[src/rtl/wb_arb2_wdt.sv]
// Two-master Wishbone arbiter with round-robin grant held for the whole cycle,
// plus a watchdog that aborts an unanswered strobe with a bus error.
//
// state | meaning
// IDLE  | no master owns the slave; s_* outputs held at 0
// GNT0  | master 0 owns the slave until m0_cyc_i drops
// GNT1  | master 1 owns the slave until m1_cyc_i drops
module wb_arb2_wdt #(
    parameter int TO_W    = 8,
    parameter int TIMEOUT = 255
) (
    input  logic        clk_i,
    input  logic        rst_i,
    input  logic [31:0] m0_adr_i,
    input  logic [31:0] m0_dat_i,
    input  logic [3:0]  m0_sel_i,
    input  logic        m0_we_i,
    input  logic        m0_cyc_i,
    input  logic        m0_stb_i,
    output logic [31:0] m0_dat_o,
    output logic        m0_ack_o,
    output logic        m0_err_o,
    output logic        m0_rty_o,
    input  logic [31:0] m1_adr_i,
    input  logic [31:0] m1_dat_i,
    input  logic [3:0]  m1_sel_i,
    input  logic        m1_we_i,
    input  logic        m1_cyc_i,
    input  logic        m1_stb_i,
    output logic [31:0] m1_dat_o,
    output logic        m1_ack_o,
    output logic        m1_err_o,
    output logic        m1_rty_o,
    output logic [31:0] s_adr_o,
    output logic [31:0] s_dat_o,
    output logic [3:0]  s_sel_o,
    output logic        s_we_o,
    output logic        s_cyc_o,
    output logic        s_stb_o,
    input  logic [31:0] s_dat_i,
    input  logic        s_ack_i,
    input  logic        s_err_i,
    input  logic        s_rty_i,
    output logic [1:0]  gnt_o,
    output logic        to_o
);

    typedef enum logic [1:0] {
        IDLE = 2'd0,
        GNT0 = 2'd1,
        GNT1 = 2'd2
    } state_t;

    localparam logic [TO_W-1:0] TO_LAST = TO_W'(TIMEOUT - 1);
    localparam bit              WDT_EN  = (TIMEOUT != 0);

    state_t          state;
    logic            last;
    logic [TO_W-1:0] cnt;

    logic granted;
    logic sel1;
    logic cur_cyc;
    logic cur_stb;
    logic term;
    logic abort;

    always_comb begin
        granted = (state != IDLE);
        sel1    = (state == GNT1);
        cur_cyc = granted & (sel1 ? m1_cyc_i : m0_cyc_i);
        cur_stb = granted & (sel1 ? m1_stb_i : m0_stb_i);
        term    = s_ack_i | s_err_i | s_rty_i;
        // a slave termination in the same cycle always beats the watchdog
        abort   = WDT_EN & cur_cyc & cur_stb & ~term & (cnt == TO_LAST);
    end

    always_comb begin
        s_adr_o = 32'd0;
        s_dat_o = 32'd0;
        s_sel_o = 4'd0;
        s_we_o  = 1'b0;
        if (granted) begin
            s_adr_o = sel1 ? m1_adr_i : m0_adr_i;
            s_dat_o = sel1 ? m1_dat_i : m0_dat_i;
            s_sel_o = sel1 ? m1_sel_i : m0_sel_i;
            s_we_o  = sel1 ? m1_we_i  : m0_we_i;
        end
        s_cyc_o  = cur_cyc & ~abort;
        s_stb_o  = cur_stb & ~abort;

        m0_dat_o = s_dat_i;
        m1_dat_o = s_dat_i;
        m0_ack_o = (state == GNT0) & s_ack_i;
        m0_err_o = (state == GNT0) & (s_err_i | abort);
        m0_rty_o = (state == GNT0) & s_rty_i;
        m1_ack_o = (state == GNT1) & s_ack_i;
        m1_err_o = (state == GNT1) & (s_err_i | abort);
        m1_rty_o = (state == GNT1) & s_rty_i;

        gnt_o    = {state == GNT1, state == GNT0};
        to_o     = abort;
    end

    always_ff @(posedge clk_i or posedge rst_i) begin
        if (rst_i) begin
            state <= IDLE;
            last  <= 1'b1;
            cnt   <= '0;
        end else begin
            // a dropped cyc also covers the clear on every grant change
            if (!(cur_cyc && cur_stb) || term || abort) begin
                cnt <= '0;
            end else if (cnt != '1) begin
                cnt <= cnt + TO_W'(1);
            end

            case (state)
                IDLE: begin
                    if (m0_cyc_i && m1_cyc_i) begin
                        state <= last ? GNT0 : GNT1;
                    end else if (m0_cyc_i) begin
                        state <= GNT0;
                    end else if (m1_cyc_i) begin
                        state <= GNT1;
                    end
                end
                GNT0: begin
                    if (!m0_cyc_i) begin
                        last  <= 1'b0;
                        state <= m1_cyc_i ? GNT1 : IDLE;
                    end
                end
                GNT1: begin
                    if (!m1_cyc_i) begin
                        last  <= 1'b1;
                        state <= m0_cyc_i ? GNT0 : IDLE;
                    end
                end
                default: state <= IDLE;
            endcase
        end
    end

endmodule

[config.mk]
export PLATFORM = asap7
export DESIGN_NAME = wb_arb2_wdt
export DESIGN_NICKNAME = d
export VERILOG_FILES = /design/src/rtl/wb_arb2_wdt.sv
export SDC_FILE = /design/constraint.sdc
export NUM_CORES = 1
export LEC_CHECK = 0
export BUFFER_PORTS_ARGS = -buffer_cell BUFx2_ASAP7_75t_R
export CAP_MARGIN = 25
export CELL_PAD_IN_SITES_DETAIL_PLACEMENT = 1
export CELL_PAD_IN_SITES_GLOBAL_PLACEMENT = 2
export CORE_AREA = 3 3 12.5 22
export CORNER = WC
export DETAILED_ROUTE_END_ITERATION = 7
export DIE_AREA = 0 0 15.5 25
export GPL_ROUTABILITY_DRIVEN = 0
export PLACE_DENSITY_LB_ADDON = 0.3
export SYNTH_ARGS = -nofsm -noshare
export SYNTH_HDL_FRONTEND = slang
export SYNTH_SLANG_ARGS = --single-unit
[constraint.sdc]
# times in ps, capacitances in fF
create_clock -name clk_i -period 870 [get_ports clk_i]
set_clock_uncertainty 5 [all_clocks]
set_input_delay 0 -clock clk_i [delete_from_list [all_inputs] [get_ports clk_i]]
set_output_delay 0 -clock clk_i [all_outputs]
set_load 5 [all_outputs]
Word level (Yosys, flattened, before mapping)
Cells that the tools add are included.
{ "totals": {"inputBits": 179, "wordCells": 64, "ff_bits": 11} }
{ "op_classes": {"n_mux": 24, "addsub": 1, "bitwise_logic": 18, "n_reduce_logical": 11, "eq_ne": 7} }
{ "ops": {"columns": ["op", "n"], "rows": [
  ["32-bit two-way mux", 4],
  ["8-bit two-way mux", 2],
  ["2-bit two-way mux", 7],
  ["1-bit AND", 13],
  ["8-bit by 1-bit adder with 8-bit output, second input constant", 1],
  ["8-bit == test, second input constant", 1],
  ["4-bit two-way mux", 2],
  ["8-bit inequality test, second input constant", 1],
  ["1-bit two-way mux", 7],
  ["2-bit case mux with 3 select lines", 1],
  ["3-bit AND reduction", 2],
  ["2-bit nonzero test", 3],
  ["2-bit inequality test, second input constant", 2],
  ["4-bit inequality test, second input constant", 1],
  ["1-bit bitwise OR", 3],
  ["2-bit by 1-bit == test with 1-bit output, second input constant", 1],
  ["2-bit == test, second input constant", 1],
  ["1-bit logical AND", 2],
  ["2-bit logical NOT", 1],
  ["1-bit logical OR", 2],
  ["1-bit inverter", 2],
  ["1-bit case mux with 2 select lines", 1],
  ["1-bit logical NOT", 1]
]} }

Depth between registers and ports, before layout
Gate-level depths: netlist of the first run.
{ "logic_depth": {"word_depth": 8, "ltp_mapped": 6, "depth_no_buf": 4} }

Least setup slack after synthesis of the first run
OpenSTA, ideal clock, no wires.
{ "synth_timing": {"path_kind": "register to register", "start": "register cnt[6]", "end": "register cnt[0]", "required_time_ps": 854.1, "period_less_slack_ps": 412.1, "n_path_buf": 2, "setup_time_ps": 10.9, "arrival_ps": 396.1, "path_slack_ps": 457.9, "path_stages_with_launch": 6, "cell_sequence": "DFFASRHQNx1 OR4x1 OR5x1 BUFx6f OA211x2 BUFx3"} }
{ "synth_via": {"elab_chain_cells": 4, "elab_cells_between_ends": 6} }
{ "synth_rtl": {"columns": ["item", "line", "text"], "rows": [
  ["start: declaration", "59", "logic [TO_W-1:0] cnt;"],
  ["start signal: assignment", "115", "cnt <= cnt + TO_W'(1);"],
  ["8-bit == test", "75", "abort = WDT_EN & cur_cyc & cur_stb & ~term & (cnt == TO_LAST);"],
  ["1-bit AND", "75", null],
  ["1-bit logical OR", "112", "if (!(cur_cyc && cur_stb) || term || abort) begin"],
  ["8-bit two-way mux / 2-bit nonzero test (equally long branches)", null, null]
]} }
Parallel ways exist; a longest one is shown, timed or not.
A chain may end at the register's enable or synchronous reset.

Final worst setup path of the first run
{ "layout_timing": {"start": "register state[1]", "end": "output s_dat_o[12]"} }
{ "layout_via": {"elab_chain_cells": 3, "elab_cells_between_ends": 4} }
{ "layout_rtl": {"columns": ["item", "line", "text"], "rows": [
  ["start: declaration", "57", "state_t state;"],
  ["start signal: assignment", "121", "state <= last ? GNT0 : GNT1;"],
  ["start signal: assignment", "131", "state <= m1_cyc_i ? GNT1 : IDLE;"],
  ["start signal: assignment", "137", "state <= m0_cyc_i ? GNT0 : IDLE;"],
  ["2-bit == test", "70", "sel1 = (state == GNT1);"],
  ["32-bit two-way mux", "85", "s_dat_o = sel1 ? m1_dat_i : m0_dat_i;"],
  ["32-bit two-way mux *", "83", "if (granted) begin"],
  ["end: declaration", "35", "output logic [31:0] s_dat_o,"]
]} }
Mark *: on every way between the ends. The rest lies on a longest branch, timed or not.

==> results.md, run 1 <==
- Clock Latency Late Sink: 71 ps
- FP Rows: 69
- Relative slew slack: 0.203
- Num ports: 323
- Required time worst endpoint: 865 ps
- Port-buffer cells: 226
- Crit-path max cell delay: 133 ps
- Die ar.: just under 400 um2
- R2R depth: 3
- Finished Layout Cells: 575
- Max cap viols: 0
- Iter 0 DRT Violations: 55
- Crit-path slowest cell: DFFASRHQNx1
- Antenna diodes: 0
- RSZ-0062 raised after global routing: no
- Synthesized area: between 20 and 30 um2
- Compound-Gate Fraction of Synth Area: 0.434
- Antenna Violating Nets Remaining: 0
- Die W: 15.5 um
- Status: completed
- Flop2flop setup slack: ~440 ps
- Worst r2r dst: cnt[0]
- Reg-to-reg startpoint: cnt[6]
- Critical path's most frequent cell: BUFx2
- Share of cells above drive strength 1: 0.659
- Largest family of logic cells by synthesized area: compound AO/OA/AOI/OAI gates
- XOR/XNOR share of the synthesized area: 0
- Total Wirelength: 1870 um
- Fill cells: 1030
- P_leak: roughly 470 nW
- CTS Buf Count: 3
- Final setup fails: 0
- DP Area: 41.1 um2
- Post-synth top area cell: AO22x1
- Slew of the pin with the lowest slew margin: 255 ps
- FF/Latch Area: 4.17 um2
- Initial Util: 0.149
- Syn_area_per_cell: 0.109 um2
- Bufs and invs on worst path: 3
- WL M4: 440 um
- Commonest non-fill, non-tap cell in the layout: BUFx2
- Yosys warns: 1
- Sw frac: 0.549
- Drt drc: 0
- TNS Setup: 0 ps
- Global route overflow: 0
- Area growth from synthesis to layout: 69.7%
- WL M3: 591 um
- Mapped Cells: 240
- Vias after detailed routing: 3255
- Core Area: 176 um2
- Clk sinks: 11
- CTS root buf: BUFx4
- Internal Power: about 0.048 mW
- Pin count of the biggest net entering global routing: 66
- Gr usage total: 0.0533
- Commonest non-fill, non-tap cells in the layout: BUFx2 (266), AO22x1 (69), NAND2x1 (12), DFFASRHQNx1 (11), TIEHIx1 (11)
- Crit path arrival time: 588 ps
- Synthesized-area fraction occupied by adder cells: 0
- Final Slew Violations: 0
- Drt pass-1 iters: 4
- Clk buf depth: 2
- Tmin final: about 590 ps
- Crit start category: flip-flop
- Post-synthesis sequential area ratio: 0.159
- Simple-Gate Fraction of Synth Area: 0.152
- Comb pwr share: 0.792
- Crit-path max FO: between 40 and 50
- Sequential share of power: 0.085
- Power per cell area: 2440 nW/um2
- Clock network power share: 0.123
- Peak supply drop: 0.538 mV
- Wire per inst: 3.25 um
- Psw: between 0.05 and 0.06 mW
- Via-to-Cell Ratio: 5.66
- Top delay family on crit path: buffers and inverters
- M2 Routed Length: 549 um
- Fin nets: between 600 and 700
- Post-synth top area share: 0.346
- Hold WC Path Type: in -> reg
- Htree depth: 1
- Area of the multi-input gates: 15.3 um2
- Final Hold Viols: 0
- Fin area: ~44 um2
- #FFs+latches synth: 11
- Netlist cell types: 22
- CTS tree: done
- Post-route clock period utilization: 0.681
- Clock slew at reported path FFs: 26 ps
- WS Path Type: reg -> out
- Max Fclk: about 1700 MHz
- First-pass GRT wire length: approximately 2400 um
- Area contributors post-synth: AO22x1 (35%), BUFx2 (23%), DFFASRHQNx1 (16%)
- Hold Startpoint: m1_cyc_i
- Hold depth: 4
- Die H: between 20 and 30 um
- Crit path capture type: primary output
- CP cell instances: INVx1 -> AND2x2 -> BUFx2 -> AO22x1 -> BUFx2
- Placed wire-length estimate: 1480 um
- Vias in the first global route: 3315
- Dpl cells: ~530
- Hold EP: state[1]
==> timing repair <==
action	CTS	global route
hold buffers	38	0
resized for setup	0	0
hold endpoints to repair	77	0
setup buffers	0	0
==> layout make-up <==
class	count	share of cell area
clock buffer	4	0.0115
multi-input combinational	134	0.345
timing repair buffer	266	0.437
sequential	11	0.0939
inverter	11	0.0112
tie	11	0.0108
tap	138	0.0906
==> worst reg2reg max path: stages, from the launching register on <==
cell and delay [ps]:
DFFASRHQNx1 123, OR4x1 85, OR5x1 124, OA211x2 88
==> through the flow <==
stage	total power [mW]	setup slack, ps	util	hold slack (ps)
global placement	0.0872	359	0.234	-4.85
detailed placement	0.0873	350	0.234	-4.85
CTS	0.111	267	0.252	6.57
floorplan	0.0690	458	-	-2.32
finish	0.108	277	0.252	6.43
global route	0.114	244	0.252	6.83
==> flip-flops by register name, indices dropped and copies added, names as in the netlist <==
| signal | cells |
|---|---|
| cnt | 8 |
| last | 1 |
| state | 2 |
==> logic make-up after synthesis <==
| family | count (synthesis) |
|---|---|
| buf+inv | 94 |
| compound gates | 90 |
| simple gates | 44 |
| flops | 11 |
| other cells | 1 |
==> power groups by stage <==
stage	sequential, mW	combinational [mW]	clock (mW)
2_1_floorplan	0.00885	0.0601	0
3_3_place_gp	0.00937	0.0778	0
3_5_place_dp	0.00937	0.0780	0
4_1_cts	0.00921	0.0878	0.0135
5_1_grt	0.00927	0.0903	0.0140
6_report	0.00920	0.0858	0.0133
==> routing by layer <==
metal,GRT usage,vias to the layer above,share of wire
M1,-,1203,-
M2,0.0828,1515,0.29
M3,0.0763,354,0.32
M4,0.0677,167,0.24
M5,0.0456,10,0.15
M6,0,6,0
M7,0,-,0
==> worst max path at each step <==
stage / start / endpoint / cells past startpoint
CTS: state[1] / s_dat_o[12] / 5
global route: state[1] / s_dat_o[17] / 5
floorplan: cnt[6] / cnt[0] / 5
finish: state[1] / s_dat_o[12] / 5
detailed placement: state[1] / s_dat_o[12] / 5
global placement: state[1] / s_dat_o[18] / 5
==> cell usage after synthesis <==
library cell,n
OA21x2,10
AND2x2,4
AO21x1,4
OR2x2,1
OA211x2,1
AND4x1,2
TIEHIx1,1
BUFx3,1
DFFASRHQNx1,11
AND3x1,10
AOI221x1,1
OA22x2,1
OR5x1,1
OR4x1,5
NAND2x1,12
INVx1,11
OR3x1,6
NOR2x1,3
BUFx6f,1
BUFx2,81
AO22x1,69
OAI21x1,4
No activity file was read; power rests on OpenSTA's default activity.
==> inputs of run 2 (changes only) <==
--- a/config.mk
+++ b/config.mk
@@ -5,14 +5,15 @@
 export SDC_FILE = /design/constraint.sdc
 export NUM_CORES = 1
 export LEC_CHECK = 0
+export ABC_AREA = 1
 export BUFFER_PORTS_ARGS = -buffer_cell BUFx2_ASAP7_75t_R
 export CAP_MARGIN = 25
 export CELL_PAD_IN_SITES_DETAIL_PLACEMENT = 1
 export CELL_PAD_IN_SITES_GLOBAL_PLACEMENT = 2
-export CORE_AREA = 3 3 12.5 22
+export CORE_AREA = 3 3 12.9 22.9
 export CORNER = WC
 export DETAILED_ROUTE_END_ITERATION = 7
-export DIE_AREA = 0 0 15.5 25
+export DIE_AREA = 0 0 15.9 25.9
 export GPL_ROUTABILITY_DRIVEN = 0
 export PLACE_DENSITY_LB_ADDON = 0.3
 export SYNTH_ARGS = -nofsm -noshare
==> constraint.sdc (replaced) <==
# times in ps, capacitances in fF
create_clock -name clk_i -period 560 [get_ports clk_i]
set_clock_uncertainty 5 [all_clocks]
set_input_delay 0 -clock clk_i [delete_from_list [all_inputs] [get_ports clk_i]]
set_output_delay 0 -clock clk_i [all_outputs]
set_load 5 [all_outputs]
==> run 2 against run 1 <==
Total power grew to 3.0 times the previous value. Sequential share of layout area decreased by 0.21 points. Register-to-register slack got worse by 290 ps. Worst setup slack lost 220 ps. Sequential power is 120% higher.
==> results.md, run 2 <==
- Status: completed (unchanged)
- Final Hold Viols: 0 (unchanged)
- Max cap viols: 0 (unchanged)
- Gr usage total: 0.0512 (was 0.0533)
- Mapped Cells: 244 (was 240)
- TNS Setup: 0 ps (unchanged)
- Area growth from synthesis to layout: 69.1% (was 69.7%)
- Antenna Violating Nets Remaining: 0 (unchanged)
- Pin count of the biggest net entering global routing: 72 (was 66)
- CTS root buf: BUFx4 (unchanged)
- Vias in the first global route: 3267 (was 3315)
- R2R depth: 6 (was 3)
- Clock Latency Late Sink: 69 ps (was 71 ps)
- Final Slew Violations: 0 (unchanged)
- Hold WC Path Type: in -> async (was in -> reg)
- CTS Buf Count: 3 (unchanged)
- Most frequent cell after synthesis: BUFx2 (unchanged)
- Post-CTS Setup Bufs: 0 (unchanged)
- Post-synth top area cell: AO22x1 (unchanged)
- Final setup fails: 0 (unchanged)
- Post-synth top area share: 0.337 (was 0.346)
- Post-synthesis sequential area ratio: 0.155 (was 0.159)
- Iter 0 DRT Violations: 31 (was 55)
- Drt drc: 0 (unchanged)
- Drt pass-1 iters: 3 (was 4)
- Syn_area_per_cell: 0.110 um2 (was 0.109 um2)
- Max Fclk: 1990 MHz
- Die ar.: 412 um2 (was 388 um2)
- Pre-CTS setup slack: 133 ps (was 350 ps)
- Relative slew slack: 0.386 (was 0.203)
- Core Area: 191 um2 (was 176 um2)
- P_leak: 469 nW (was 470 nW)
- Yosys warns: 1 (unchanged)
- Slew of the pin with the lowest slew margin: 197 ps (was 255 ps)
- Wire per inst: 3.27 um (was 3.25 um)
- Post-route clock period utilization: 0.898
- Primary FF master, synth: DFFASRHQNx1 (unchanged)
- #FFs+latches synth: 11 (unchanged)
- Crit-path max FO: 57 (was 45)
- Fin nets: 624 (was 617)
- Power per cell area: 7130 nW/um2 (was 2440 nW/um2)
- Total Wirelength: 1930 um (was 1870 um)
- Via-to-Cell Ratio: 5.34 (was 5.66)
- Tmin final: between 500 and 600 ps
- Port-buffer cells: 226 (unchanged)
- Share of cells above drive strength 1: 0.646 (was 0.659)
- Num ports: 323 (unchanged)
- Commonest non-fill, non-tap cell in the layout: BUFx2 (unchanged)
- Die W: 15.9 um (was 15.5 um)
- Worst r2r dst: cnt[7] (was cnt[0])
- Crit start category: flip-flop (unchanged)
- Antenna diodes: 0 (unchanged)
- Vias after detailed routing: 3137 (was 3255)
- Synthesized area: 26.8 um2 (was 26.2 um2)
- WS Path Type: reg -> out (unchanged)
- Area contributors post-synth: AO22x1 (34%), BUFx2 (22%), DFFASRHQNx1 (16%) (was AO22x1 (35%), BUFx2 (23%), DFFASRHQNx1 (16%))
- Most flops, register: cnt (unchanged)
- RSZ-0062 raised after global routing: no (unchanged)
- Initial Util: 0.140 (was 0.149)
- Commonest non-fill, non-tap cells in the layout: BUFx2 (266), AO22x1 (69), INVx1 (19), NAND2x1 (12) (was BUFx2 (266), AO22x1 (69), NAND2x1 (12), DFFASRHQNx1 (11), TIEHIx1 (11))
- Max FFs per register: 8 (unchanged)
- Clk buf depth: 2 (unchanged)
- Crit path arrival time: 498 ps (was 588 ps)
- Placed wire-length estimate: 1540 um (was 1480 um)
- Flop2flop setup slack: 147 ps (was 440 ps)
- Clk sinks: 11 (unchanged)
- Final worst slack: 57.3 ps (was 277 ps)
- Crit path capture type: primary output (unchanged)
- First-pass GRT wire length: 2500 um (was 2430 um)
- Clock slew at reported path FFs: 25 ps (was 26 ps)
- CTS tree: done (unchanged)
- Commonest cells post-synth: BUFx2 (80), AO22x1 (69), INVx1 (19) (was BUFx2 (81), AO22x1 (69), NAND2x1 (12))
- Largest registers: cnt (8), state (2), last (1) (unchanged)
- Reg-to-reg startpoint: state[0] (was cnt[6])
- Resized cells post-CTS: 0 (unchanged)
- Die H: 25.9 um (was 25 um)
- Peak supply drop: 1.40 mV (was 0.538 mV)
- Htree depth: 1 (unchanged)
- Required time worst endpoint: 555 ps (was 865 ps)
- Global route overflow: 0 (unchanged)
- FP Rows: 72 (was 69)
- Async S/R FF share, synth: 1.00 (unchanged)
- Netlist cell types: 25 (was 22)
==> run 2: cell count changes in the layout (fill, tap and decap cells not counted), moves of 5 or more <==
cell,change
AND3x1,-5
OR3x1,-5
OR4x1,-5
AOI21x1,+9
OA21x2,-10
INVx1,+9
NOR2x1,+8
==> run 2: logic make-up (layout without fill, tap and decap cells) <==
group                  count (synthesis)  in the layout  synth area share
AO/OA/AOI/OAI                         86             86             0.410
buffers and inverters                102            292             0.259
XOR/XNOR                               4              4            0.0239
other                                  1             11           0.00163
AND/OR/NAND/NOR                       40             40             0.150
flip-flops                            11             11             0.155
==> run 2: critical path, stage by stage (launching register included) <==
cell and delay, ps:
DFFASRHQNx1 135, INVx3 41, NOR2x2 45, BUFx5 84, AO22x1 65, BUFx2 48
==> run 2: layer usage <==
metal	wire [um]	vias up	part of all wire	GRT usage
M6	1	2	0.00052	0
M1	-	1182	-	-
M5	139	4	0.072	0.0200
M7	1	-	0.00052	0
M2	567	1479	0.29	0.0834
M3	645	356	0.34	0.0794
M4	570	114	0.30	0.0772
==> run 2: final cells by class <==
cell class	instances	area (um2)
Inverter	21	0.962
Tie cell	11	0.481
Multi-Input combinational cell	130	15.7
Sequential cell	11	4.17
Fill cell	1091	146
Timing Repair Buffer	267	19.5
Tap cell	144	4.20
Clock buffer	4	0.379
==> run 2: where the power goes <==
group          switching [mW]  internal [mW]
Combinational           0.187          0.100
Sequential            0.00465         0.0157
Clock                 0.00612        0.00886
==> run 2: worst max path at each step <==
stage          cells after the start  slack [ps]  startpoint     endpoint
3_3_place_gp                       5         138    state[0]  s_dat_o[12]
4_1_cts                            5          54    state[0]  s_dat_o[12]
2_1_floorplan                      5         191    state[1]     state[1]
6_report                           5          57    state[0]  s_dat_o[12]
5_1_grt                            5          37    state[0]  s_dat_o[12]
3_5_place_dp                       5         133    state[0]  s_dat_o[12]
==> run 2: repair_timing <==
| item | 4_1_cts | 5_1_grt |
|---|---|---|
| hold buffers | 39 | 0 |
| endpoints found under the setup margin | 0 | 0 |
| endpoints found under the hold margin | 78 | 0 |
==> run 2: per-stage QoR <==
stage	instance area (um2)	utilization	hold slack, ps	total power, mW	std cells
2_1_floorplan	27.3	-	-13.0	0.226	254
6_report	45.4	0.238	15.3	0.324	588
5_1_grt	45.4	0.238	22.7	0.341	588
4_1_cts	45.4	0.238	17.8	0.332	588
3_3_place_gp	42.2	0.221	-4.85	0.300	545
3_5_place_dp	42.2	0.221	-4.85	0.300	545
==> inputs of run 3 (changes only) <==
--- a/constraint.sdc
+++ b/constraint.sdc
@@ -3,4 +3,4 @@
 set_clock_uncertainty 5 [all_clocks]
 set_input_delay 0 -clock clk_i [delete_from_list [all_inputs] [get_ports clk_i]]
 set_output_delay 0 -clock clk_i [all_outputs]
-set_load 5 [all_outputs]
+set_load 0.5 [all_outputs]
==> run 3 against run 2 <==
Critical path depth grew 1. Global-route usage shrank 0.095 points. Sequential cell count is the same. Hold slack gained 0.59 ps. Critical endpoint is now m1_err_o. Register-to-register slack lost 25 ps. Critical path type unchanged. Combinational power shrank 39%. Utilization is essentially flat. Clock power is essentially flat. Sequential power is essentially flat.
==> results.md, run 3 (synthesis gave the netlist of run 2 again) <==
- WL M3: 592 um (was 645 um)
- Crit-path max cell delay: 128 ps (was 135 ps)
- P_leak: 468 nW (was 469 nW)
- Crit-path max FO: 71 (was 57)
- Antenna diodes: 0 (unchanged)
- FP Rows: 72 (unchanged)
- Drt drc: 0 (unchanged)
- Commonest non-fill, non-tap cells in the layout: BUFx2 (266), AO22x1 (69), INVx1 (19), NAND2x1 (12) (unchanged)
- Die ar.: 412 um2 (unchanged)
- Iter 0 DRT Violations: 45 (was 31)
- Fin nets: 624 (unchanged)
- Placed wire-length estimate: 1520 um (was 1540 um)
- Total Wirelength: 1890 um (was 1930 um)
- CP cell instances: INVx3 -> NOR2x2 -> BUFx3 -> INVx1 -> AOI21x1 -> BUFx2 (was INVx3 -> NOR2x2 -> BUFx5 -> AO22x1 -> BUFx2)
- Final setup fails: 0 (unchanged)
- Clock slew at reported path FFs: 22 ps (was 25 ps)
- Power per cell area: 4670 nW/um2 (was 7130 nW/um2)
- Max Fclk: 2070 MHz (was 1990 MHz)
- Required time worst endpoint: 555 ps (about the same)
- Worst r2r dst: last (was cnt[7])
- Reg-to-reg startpoint: state[0] (unchanged)
- Post-CTS Setup Bufs: 0 (unchanged)
- Internal Power: 0.123 mW (was 0.125 mW)
- Initial Util: 0.140 (unchanged)
- Hold-fix buffers, CTS: 39 (unchanged)
- Commonest non-fill, non-tap cell in the layout: BUFx2 (unchanged)
- Comb pwr share: 0.834 (was 0.891)
- Drt pass-1 iters: 2 (was 3)
- Vias after detailed routing: 3177 (was 3137)
- Relative slew slack: 0.305 (was 0.386)
- Slew of the pin with the lowest slew margin: 223 ps (was 197 ps)
- Sw frac: 0.417 (was 0.612)
- Largest registers: cnt (8), state (2), last (1) (unchanged)
- Most flops, register: cnt (unchanged)
- Antenna Violating Nets Remaining: 0 (unchanged)
- Psw: 0.0883 mW (was 0.198 mW)
- CTS Buf Count: 3 (unchanged)
- Top delay family on crit path: buffers and inverters (unchanged)
- Clk buf depth: 2 (unchanged)
- Crit start category: flip-flop (unchanged)
- Post-route clock period utilization: 0.863 (was 0.898)
- Max cap viols: 0 (unchanged)
- Tmin final: 483 ps (was 503 ps)
- Bufs and invs on worst path: 4 (was 3)
- Hold_ws: 15.9 ps (was 15.3 ps)
- Max FFs per register: 8 (unchanged)
- Sequential share of power: 0.097 (was 0.063)
- Die H: 25.9 um (unchanged)
- Wire per inst: 3.21 um (was 3.27 um)
- Peak supply drop: 1.90 mV (was 1.40 mV)
- M2 Routed Length: 544 um (was 567 um)
- Hold WC Path Type: in -> async (unchanged)
- Htree depth: 1 (unchanged)
- Flop2flop setup slack: 121 ps (was 147 ps)
- TNS Setup: 0 ps (unchanged)
- First-pass GRT wire length: 2440 um (was 2500 um)
- Gr usage total: 0.0503 (was 0.0512)
- Vias in the first global route: 3215 (was 3267)
- Port-buffer cells: 226 (unchanged)
- Via-to-Cell Ratio: 5.40 (was 5.34)
- Num ports: 323 (unchanged)
- Die W: 15.9 um (unchanged)
- Clk sinks: 11 (unchanged)
- R2R depth: 6 (unchanged)
- Clock Latency Late Sink: 68 ps (was 69 ps)
- CTS root buf: BUFx4 (unchanged)
- Core Area: 191 um2 (unchanged)
- Share of cells above drive strength 1: 0.646 (unchanged)
- CTS tree: done (unchanged)
- Crit-path slowest cell: DFFASRHQNx1 (unchanged)
- Area growth from synthesis to layout: 69.0% (was 69.1%)
- Crit path capture type: primary output (unchanged)
- Final Hold Viols: 0 (unchanged)
- WS Path Type: reg -> out (unchanged)
- Resized cells post-CTS: 0 (unchanged)
- Final Slew Violations: 0 (unchanged)
- Global route overflow: 0 (unchanged)
- WL M4: 575 um (was 570 um)
- Status: completed (unchanged)
- Pin count of the biggest net entering global routing: 72 (unchanged)
- Crit path arrival time: 478 ps (was 498 ps)
- Clock network power share: 0.070 (was 0.046)
- RSZ-0062 raised after global routing: no (unchanged)
[run 3: changes by cell type in the layout (fill, tap and decap cells not counted)]
cell / change
BUFx3: +1
BUFx5: -1
[run 3: worst max path at each step]
stage	depth (start not counted)	startpoint	end
after floorplan	6	state[1]	cnt[7]
after global placement	5	state[0]	last
after detailed placement	5	state[0]	last
after CTS	6	state[0]	m1_err_o
after global routing	6	state[0]	m1_err_o
final	6	state[0]	m1_err_o
[run 3: metrics by stage]
| stage | setup slack (ps) | power, mW | util | cell area [um2] | cells |
|---|---|---|---|---|---|
| 5_1_grt | 46.5 | 0.230 | 0.237 | 45.4 | 588 |
| 6_report | 76.6 | 0.212 | 0.237 | 45.4 | 588 |
| 2_1_floorplan | 195 | 0.115 | - | 27.3 | 254 |
| 3_5_place_dp | 139 | 0.199 | 0.221 | 42.2 | 545 |
| 3_3_place_gp | 139 | 0.200 | 0.221 | 42.2 | 545 |
| 4_1_cts | 61.3 | 0.221 | 0.237 | 45.4 | 588 |
[run 3: worst reg2reg max path: stages (launching register included)]
cell and delay [ps]:
DFFASRHQNx1 128, INVx3 39, NOR2x2 21, BUFx3 103, INVx1 59, OAI21x1 26, BUFx2 30
[run 3: layer usage]
metal / GRT usage / share of wire
M7: 0 / 0
M6: 0 / 0
M5: 0.0267 / 0.092
M4: 0.0787 / 0.30
M3: 0.0744 / 0.31
M2: 0.0772 / 0.29
[run 3: cell type report]
type                            count  area [um2]
Inverter                           21       0.962
Fill cell                        1077         146
Tap cell                          144        4.20
Multi-Input combinational cell    130        15.7
Clock buffer                        4       0.379
Sequential cell                    11        4.17
Tie cell                           11       0.481
Timing Repair Buffer              267        19.5
[run 3: power groups by stage]
| stage | Clock (mW) | Sequential (mW) | Combinational [mW] |
|---|---|---|---|
| 2_1_floorplan | 0 | 0.0185 | 0.0966 |
| 3_3_place_gp | 0 | 0.0207 | 0.179 |
| 3_5_place_dp | 0 | 0.0208 | 0.178 |
| 4_1_cts | 0.0155 | 0.0205 | 0.185 |
| 5_1_grt | 0.0162 | 0.0207 | 0.193 |
| 6_report | 0.0148 | 0.0205 | 0.177 |
